`config.mk`:
```
export PLATFORM = ihp-sg13g2
export DESIGN_NAME = hazard_fwd_unit
export DESIGN_NICKNAME = d
export VERILOG_FILES = /design/src/rtl/hazard_fwd_unit_pkg.sv /design/src/rtl/hfu_fwd_sel.sv /design/src/rtl/hazard_fwd_unit.sv
export SDC_FILE = /design/constraint.sdc
export NUM_CORES = 1
export LEC_CHECK = 0
export CORE_MARGIN = 25
export CORE_UTILIZATION = 55
export CTS_BUF_LIST = sg13g2_buf_4 sg13g2_buf_8
export CTS_CLUSTER_DIAMETER = 120
export DETAILED_ROUTE_END_ITERATION = 8
export DONT_BUFFER_PORTS = 1
export PLACE_DENSITY = 0.73
export SETUP_SLACK_MARGIN = 0.15
export SLEW_MARGIN = 25
export SYNTH_ARGS = -nofsm -noshare
export SYNTH_HDL_FRONTEND = slang
export SYNTH_SLANG_ARGS = --single-unit
```
`constraint.sdc`:
```
create_clock -name clock -period 1.5 [get_ports clock]
set_clock_uncertainty 0.1 [all_clocks]
set_input_delay 0.15 -clock clock [delete_from_list [all_inputs] [get_ports clock]]
set_output_delay 0.15 -clock clock [all_outputs]
set_load 0.005 [all_outputs]
```
`src/rtl/hazard_fwd_unit_pkg.sv`:
```
// hfu_pkg: shared types and constants for the hazard/forwarding unit.
package hfu_pkg;
    typedef enum logic [1:0] {
        RUN        = 2'd0,
        LOAD_STALL = 2'd1,
        MEM_WAIT   = 2'd2
    } hfu_state_t;

    // Width of the load-stall bubble counter; covers LOAD_LAT up to 15.
    localparam int HFU_LCNT_W = 4;

    function automatic int sel_w(input int n);
        return $clog2(n + 1);
    endfunction
endpackage

```
`src/rtl/hfu_fwd_sel.sv`:
```
// hfu_fwd_sel: per-source forwarding priority encoder, youngest matching stage wins.
// Optional HFU_ZERO_REG_EN makes register 0 never match.
module hfu_fwd_sel
    import hfu_pkg::*;
#(
    parameter int REG_ADDR_W     = 4,
    parameter int NUM_FWD_STAGES = 2,
    parameter int SEL_W          = 2
)(
    input  logic [REG_ADDR_W-1:0]                i_src_addr,
    input  logic                                 i_src_valid,
    input  logic [NUM_FWD_STAGES-1:0]            i_stage_wr,
    input  logic [NUM_FWD_STAGES*REG_ADDR_W-1:0] i_stage_rd,
    output logic [SEL_W-1:0]                     o_sel
);
    logic w_zero_ok;

`ifdef HFU_ZERO_REG_EN
    assign w_zero_ok = |i_src_addr;
`else
    assign w_zero_ok = 1'b1;
`endif

    // Scan oldest to youngest so the youngest match overwrites.
    always_comb begin
        o_sel = '0;
        for (int k = NUM_FWD_STAGES - 1; k >= 0; k--)
            if (i_src_valid && w_zero_ok && i_stage_wr[k] &&
                i_stage_rd[k*REG_ADDR_W +: REG_ADDR_W] == i_src_addr)
                o_sel = SEL_W'(NUM_FWD_STAGES - k);
    end
endmodule

```
`src/rtl/hazard_fwd_unit.sv`:
```
// hazard_fwd_unit: operand forwarding select, load-use stall/bubble FSM and stall counter.
// Optional macro HFU_ZERO_REG_EN: register address 0 never forwards or stalls.
module hazard_fwd_unit
    import hfu_pkg::*;
#(
    parameter int REG_ADDR_W     = 4,
    parameter int NUM_SRC        = 2,
    parameter int NUM_FWD_STAGES = 2,
    parameter int LOAD_LAT       = 1,
    parameter int CNT_W          = 16,
    localparam int SEL_W         = sel_w(NUM_FWD_STAGES)
)(
    input  logic                                 clock,
    input  logic                                 reset_n,
    input  logic [NUM_SRC*REG_ADDR_W-1:0]        id_ex_src_addr,
    input  logic [NUM_SRC-1:0]                   id_ex_src_valid,
    input  logic [NUM_SRC*REG_ADDR_W-1:0]        if_id_src_addr,
    input  logic [NUM_SRC-1:0]                   if_id_src_valid,
    input  logic [REG_ADDR_W-1:0]                id_ex_rd,
    input  logic                                 id_ex_regWrite,
    input  logic                                 id_ex_memRead,
    input  logic [NUM_FWD_STAGES-1:0]            stage_regWrite,
    input  logic [NUM_FWD_STAGES*REG_ADDR_W-1:0] stage_rd,
    input  logic                                 mem_busy,
    input  logic                                 stat_clear,
    output logic [NUM_SRC*SEL_W-1:0]             forward_sel,
    output logic                                 stall,
    output logic                                 bubble,
    output logic [CNT_W-1:0]                     stall_count
);
    hfu_state_t              r_state;
    hfu_state_t              w_nstate;
    logic [HFU_LCNT_W-1:0]   r_cnt;
    logic [HFU_LCNT_W-1:0]   w_ncnt;
    logic [CNT_W-1:0]        r_stall_count;
    logic [NUM_SRC*SEL_W-1:0] w_fsel;
    logic                    w_hazard;
    logic                    w_stall;
    logic                    w_bubble;
    logic                    w_zero_ok;

    for (genvar s = 0; s < NUM_SRC; s++) begin : g_src
        hfu_fwd_sel #(
            .REG_ADDR_W    (REG_ADDR_W),
            .NUM_FWD_STAGES(NUM_FWD_STAGES),
            .SEL_W         (SEL_W)
        ) u_sel (
            .i_src_addr (id_ex_src_addr[s*REG_ADDR_W +: REG_ADDR_W]),
            .i_src_valid(id_ex_src_valid[s]),
            .i_stage_wr (stage_regWrite),
            .i_stage_rd (stage_rd),
            .o_sel      (w_fsel[s*SEL_W +: SEL_W])
        );
    end

`ifdef HFU_ZERO_REG_EN
    assign w_zero_ok = |id_ex_rd;
`else
    assign w_zero_ok = 1'b1;
`endif

    always_comb begin
        w_hazard = 1'b0;
        for (int i = 0; i < NUM_SRC; i++)
            if (if_id_src_valid[i] && if_id_src_addr[i*REG_ADDR_W +: REG_ADDR_W] == id_ex_rd)
                w_hazard = 1'b1;
        w_hazard = w_hazard && id_ex_memRead && id_ex_regWrite && w_zero_ok;
    end

    // mem_busy overrides everything: freeze the front end without injecting bubbles.
    always_comb begin
        w_stall  = 1'b0;
        w_bubble = 1'b0;
        w_nstate = r_state;
        w_ncnt   = r_cnt;
        if (mem_busy) begin
            w_stall  = 1'b1;
            w_nstate = MEM_WAIT;
        end else begin
            case (r_state)
                RUN: if (w_hazard) begin
                    w_stall  = 1'b1;
                    w_bubble = 1'b1;
                    if (LOAD_LAT > 1) begin
                        w_ncnt   = HFU_LCNT_W'(LOAD_LAT - 1);
                        w_nstate = LOAD_STALL;
                    end
                end
                LOAD_STALL: begin
                    w_stall  = 1'b1;
                    w_bubble = 1'b1;
                    w_ncnt   = r_cnt - 1'b1;
                    w_nstate = (r_cnt <= 1) ? RUN : LOAD_STALL;
                end
                default: begin
                    w_ncnt   = '0;
                    w_nstate = RUN;
                end
            endcase
        end
    end

    always_ff @(posedge clock or negedge reset_n) begin
        if (!reset_n) begin
            r_state       <= RUN;
            r_cnt         <= '0;
            r_stall_count <= '0;
        end else begin
            r_state <= w_nstate;
            r_cnt   <= w_ncnt;
            if (stat_clear)
                r_stall_count <= '0;
            else if (w_stall && !(&r_stall_count))
                r_stall_count <= r_stall_count + 1'b1;
        end
    end

    // Outputs are forced low while reset is held, independent of the clock.
    assign stall       = reset_n & w_stall;
    assign bubble      = reset_n & w_bubble;
    assign forward_sel = reset_n ? w_fsel : '0;
    assign stall_count = r_stall_count;
endmodule

```
==> results of run 1 <==
==> Yosys cell counts, drive strengths merged, types with 2 or more instances <==
library cell | n | share of area [%]
nor2b | 11 | 3.4
nor3 | 9 | 3.1
xor2 | 12 | 6.0
nor2 | 22 | 5.5
xnor2 | 12 | 6.0
inv | 11 | 2.1
a221oi | 7 | 3.5
and2 | 7 | 2.2
dfrbpq | 22 | 37
nand3 | 10 | 3.1
a21oi | 13 | 4.1
nand2 | 6 | 1.5
nand4 | 6 | 2.3
nor4 | 5 | 1.9
mux2 | 15 | 9.4
buf | 9 | 2.3
a22oi | 2 | 0.75
o21ai | 7 | 2.2
a21o | 3 | 1.3
==> area by class of cell <==
| type | instances | area [sq um] |
|---|---|---|
| multi-input combinational | 152 | 1760 |
| timing repair buffer | 30 | 314 |
| sequential | 22 | 1090 |
| clock buffer | 5 | 72.6 |
| fill | 261 | 1590 |
| inverter | 11 | 59.9 |
| clock inverter | 2 | 10.9 |
==> worst paths after layout <==
path                       startpoint              to  slack, ps  cells after the start
setup / recovery           r_state[1]  stall_count[3]        100                      7
hold / removal               mem_busy        r_cnt[3]          7                      2
setup reg to reg           r_state[1]  stall_count[3]        100                      7
hold reg to reg              r_cnt[0]        r_cnt[0]        210                      2
max in group asynchronous     reset_n  stall_count[1]        500                      3
min in group asynchronous     reset_n      r_state[1]        480                      2
==> metal layers <==
layer	up-vias	share of wire, %
Metal1	754	-
Metal2	690	48
Metal3	56	48
Metal4	0	3.6
Metal5	-	0
==> sequential cells by signal (all words and copies together), names as in the netlist <==
register,count
stall_count,16
r_cnt,4
r_state,2
==> kinds of logic (layout without fill, tap and decap cells) <==
group,Yosys count,in the layout,share of synthesized area (%)
AOI/OAI and AO/OA,32,32,11.8
and+or+nand+nor,81,81,25.2
DFF,22,22,37.2
muxes,15,15,9.39
buffers and inverters,20,48,4.38
xor gates and xnor gates,24,24,12.0
==> worst register-to-register path, stage delays in order (launching register included) <==
cell	delay [ps]
dfrbpq_1	180
nand3b_1	160
nor4_2	140
a221oi_1	120
buf_2	120
buf_4	80
a221oi_1	190
mux2_1	200
==> through the flow <==
step                instances  power (mW)  instance area, sq um  worst slack, ps  setup TNS, ps
floorplan                 194       0.911                  2900              152              0
global placement          199       0.917                  2940              118              0
detailed placement        199       0.922                  2940             73.6              0
CTS                       213        1.19                  3160             94.5              0
global route              222        1.23                  3300            -7.25          -19.6
finish                    222        1.19                  3300             96.2              0
==> power breakdown <==
| group | switching [mW] | internal (mW) | total (mW) |
|---|---|---|---|
| logic | 0.0522 | 0.0558 | 0.108 |
| clock network | 0.131 | 0.127 | 0.258 |
| registers | 0.0113 | 0.817 | 0.828 |
| total | 0.194 | 0.999 | 1.19 |
==> layout by cell type, fill, tap and decap left out, drive strengths merged <==
cell type,count
a21o,3
mux2,15
a22oi,2
xor2,12
and2,7
nand2,6
or4,1
nand4,6
inv,13
a221oi,7
nand3b,1
a21oi,13
buf,31
xnor2,12
dfrbpq,22
nand3,10
dlygate4sd3,4
o21ai,7
nor2b,11
nor3,9
and4,1
or3,1
nand2b,1
nor4,5
nor2,22
==> timing repair <==
| action | in CTS | in global routing |
|---|---|---|
| pin swaps | 9 | 8 |
| gates resized for setup | 5 | 16 |
| endpoints found under the setup margin | 17 | 18 |
| setup buffers | 3 | 5 |
| hold endpoints to repair | 28 | 0 |
| hold buffers | 4 | 0 |
==> flow_summary.ini, run 1 <==
[sta]
layout_min_cycle_time_ps = 1400
setup_viol = 0
slew_headroom_pct = 90.2
drv_fanout = 0
worstMarginPinSlew_ps = 246
clock.fmax_ghz = 0.712
fin_crit_sh_pct = 93.6
rsz0062_at_grt = true
finalHoldViolCount = 0
drv_slew = 0
holdWs_ps = 6.75

[die]
die_y_microns = 123
dieArea_sq_um = 15000
row_count = 18
nWellTaps = 0
ios = 62
design.core.area_sq_um = 4900
initial_core_util_pct = 59.2
dieWidth_microns = 123

[layout]
drive_gt1_share_pct = 14.0
num_antenna_cells = 0
area_growth_pct = 14.0
fin_nets = 262
utilization_pct = 67.4

[grt]
gr-usage-all-layers_pct = 5.75
metal4_usage_pct = 0.179
grt_pass1_wl_mm = 9.91
antenna_found_initial = 0
grt_pass1_vias = 1440
use_metal3_pct = 9.71
top_usage_layer = Metal2
grt_max_degree = 30
grt-ovfl-total = 0
use_metal2_pct = 13.5

[critical_path]
cpPeakStageDelay_ps = 200
crit_type = flip-flop to flip-flop
worstPathArrival_ps = 1370
critical_path_peak_fanout = 4
worst-path-buf-inv = 2
critPathLaunchType = flip-flop
crit_path_cell_trace = nand3b_1 -> nor4_2 -> a221oi_1 -> buf_2 -> buf_4 -> a221oi_1 -> mux2_1
cp.required_ps = 1470
endpoint_kind = flip-flop
cpMaxStageDelayCell = mux2_1
cp_common_cell = a221oi_1
critPathTopFamily = compound AO/OA/AOI/OAI gates

[clock_tree]
clk_latency_ps = 190
numCtsBuffers = 5
clk_pin_slew_ps = 40
clockBufferDepth = 2
cts-root-buf = buf_4
cts_tree = done
htreeDepth = 2
clock_sinks = 22

[status]
status = completed

[route]
drc_errors = 0
metal3_length_mm = 3.24
vias_per_cell = 6.76
first_pass_iters = 4
drtAntennaViolNets = 0
wl_metal2_mm = 3.20
drtIter0Drc = 161
drt_wl_total_mm = 6.68
route.vias.total = 1500
wire_per_inst_microns = 30.1
dr_wl_metal4_microns = 241

[logic_synthesis]
synth-seq-cells = 22
synth_ff_type = dfrbpq_1
ys_seq_area_share_pct = 37.2
avgSynthCellArea_sq_um = 14.9
syn_inst = 194
syn_nets = 234
ys_types = 26
syn_area_sq_um = 2900
yosys_warnings = 1

[power]
leakagePower_nw = 113
ir_worst_vdd_mv = 1.82
powerDensity_nw_per_um2 = 361

[worst_hold_path]
hold_path_class = input port to flip-flop

[run]
maxCapViolations = 0

[placement]
dpl.hpwl_mm = 5.06
io_buffers = 0
place_congestion = 0.636
Power figures use the tool's default switching activity.
==> run 2, diff against run 1 <==
Settings changed: CTS_BUF_LIST sg13g2_buf_4 sg13g2_buf_8 to not set, SETUP_SLACK_MARGIN 0.15 to not set.
==> run 2 against run 1 <==
Utilization is 0.37 points lower. Count of clock-buffer cells in the layout is the same. Sequential power about the same. First-iteration DRC count is 37% lower. Non-clock buffer count fell by 4. Register-to-register slack got worse by 30 ps. Via count fell by 1.9%. Sequential cell count is the same. Die area unchanged. Hold slack better by 3.9 ps.
==> flow_summary.ini, run 2 (synthesis gave the netlist of run 1 again) <==
[layout]
num_antenna_cells = 0
area_growth_pct = 13.3
drive_gt1_share_pct = 9.17
utilization_pct = 67.1
largest_reg_flops = 16
final_common_cell = nor2_1
n_fill_cell = 252
fin_nets = 258
mostFrequentLayoutCells = 22 x nor2_1, 21 x dfrbpq_1, 18 x buf_1, 15 x mux2_1, 13 x inv_1

[run]
maxCapViolations = 0

[route]
drc_errors = 0
drtAntennaViolNets = 0
first_pass_iters = 4
route.vias.total = 1472
wire_per_inst_microns = 32.0
drtIter0Drc = 102
vias_per_cell = 6.75
drt_wl_total_mm = 6.98

[worst_hold_path]
worstHoldStart = mem_busy
min_to = r_cnt[1]
hold_depth = 3
hold_path_class = input port to flip-flop

[die]
nWellTaps = 0
die_y_microns = 123
row_count = 18
dieWidth_microns = 123
design.core.area_sq_um = 4900
dieArea_sq_um = 15000
ios = 62
initial_core_util_pct = 59.2

[clock_tree]
cts_tree = done
htreeDepth = 2
clk_pin_slew_ps = 50
cts-root-buf = buf_4
clk_latency_ps = 190
clockBufferDepth = 2
numCtsBuffers = 5
clock_sinks = 22

[critical_path]
cp.required_ps = 1250
ff2ff_path_depth = 8
crit_path_cell_trace = nand3b_1 -> nor4_2 -> a221oi_1 -> buf_8 -> buf_16 -> buf_16 -> nor3_2
worstPathArrival_ps = 1190
cp_common_cell = buf_16
crit_type = flip-flop to primary output
endpoint_kind = primary output
cpPeakStageDelay_ps = 190
reg2reg_from = r_state[1]
r2r-end = stall_count[6]
startpoint = r_state[1]
critical_path_peak_fanout = 5
critPathLaunchType = flip-flop
cpMaxStageDelayCell = dfrbpq_2
critPathTopFamily = simple AND/OR/NAND/NOR gates
worst-path-buf-inv = 3
rrSetupSlack_ps = 60

[power]
leakagePower_nw = 117
powerDensity_nw_per_um2 = 364
ir_worst_vdd_mv = 2.31
power_frac_clock_pct = 21.4
switching_power_mw = 0.197
seqPwrFrac_pct = 69.3
internal-power_mw = 0.999
combPwrFrac_pct = 9.3
p_sw_share_pct = 16.5

[sta]
drv_slew = 0
fin_crit_sh_pct = 95.9
finalWorstSetupSlack_ps = 61.4
setup_viol = 0
worstMarginPinSlew_ps = 272
slew_headroom_pct = 89.2
layout_min_cycle_time_ps = 1440
finalHoldViolCount = 0
clock.fmax_ghz = 0.695
drv_fanout = 0
rsz0062_at_grt = true

[placement]
pre_cts_ws_ps = 107
place_congestion = 0.646
dpl.hpwl_mm = 5.48
io_buffers = 0

[grt]
antenna_found_initial = 0
grt_pass1_wl_mm = 10.4
grt_pass1_vias = 1443
grt_max_degree = 30
grt-ovfl-total = 0
gr-usage-all-layers_pct = 6.19

[status]
status = completed
-- run 2: cell types whose count changed in the layout (fill, tap and decap cells not counted) --
| cell | change |
|---|---|
| buf_16 | +2 |
| dlygate4sd3_1 | -1 |
| dfrbpq_2 | -6 |
| buf_8 | -1 |
| a21oi_2 | -2 |
| buf_4 | -2 |
| buf_2 | -2 |
| a21oi_1 | +2 |
| dfrbpq_1 | +6 |
-- run 2: routing by layer --
metal / up-vias / track usage [%] / routed length, microns
Metal1: 748 / - / -
Metal3: 41 / 9.78 / 3200
Metal5: - / 0 / 0
Metal2: 683 / 15.1 / 3470
Metal4: 0 / 0.537 / 314
-- run 2: worst max-delay path by stage --
stage | slack, ps | cells after the start | endpoint
final | 60 | 7 | bubble
after global routing | -50 | 7 | bubble
after CTS | 0.4 | 7 | bubble
after detailed placement | 110 | 7 | stall_count[14]
after global placement | 180 | 7 | stall_count[14]
after floorplan | 140 | 5 | stall_count[12]
-- run 2: tightest hold or removal path, cell delays in order --
cell	delay, ps
nor3_1	30
a21oi_1	40
o21ai_1	50
-- run 2: power groups by stage --
stage | Sequential (mW) | Combinational, mW | Clock (mW)
after floorplan | 0.838 | 0.0728 | 0
after global placement | 0.837 | 0.0815 | 0
after detailed placement | 0.839 | 0.0874 | 0
after CTS | 0.828 | 0.104 | 0.265
after global routing | 0.830 | 0.121 | 0.288
final | 0.829 | 0.111 | 0.256
-- run 2: layout make-up --
type                       instances  area, sq um  share of cell area [%]
sequential                        22         1080                    32.9
multi-input combinational        152         1750                    53.1
clock inverter                     2         10.9                   0.331
timing repair buffer              26          318                    9.66
inverter                          11         59.9                    1.82
clock buffer                       5         72.6                    2.21
-- run 2: stage by stage --
stage	std cells	setup TNS [ps]	hold WS, ps	area, sq um	power [mW]
floorplan	194	0	147	2900	0.911
global placement	202	0	87.5	2970	0.918
detailed placement	202	0	87.8	2970	0.926
CTS	213	0	9.72	3150	1.20
global route	218	-339	15.9	3290	1.24
finish	218	0	10.6	3290	1.20
-- run 2: repair_timing --
action	in CTS	in global routing
pin swaps	4	9
setup buffers	1	1
resized for setup	5	11
hold endpoints to repair	30	0
hold buffers	3	0
setup endpoints to repair	2	12
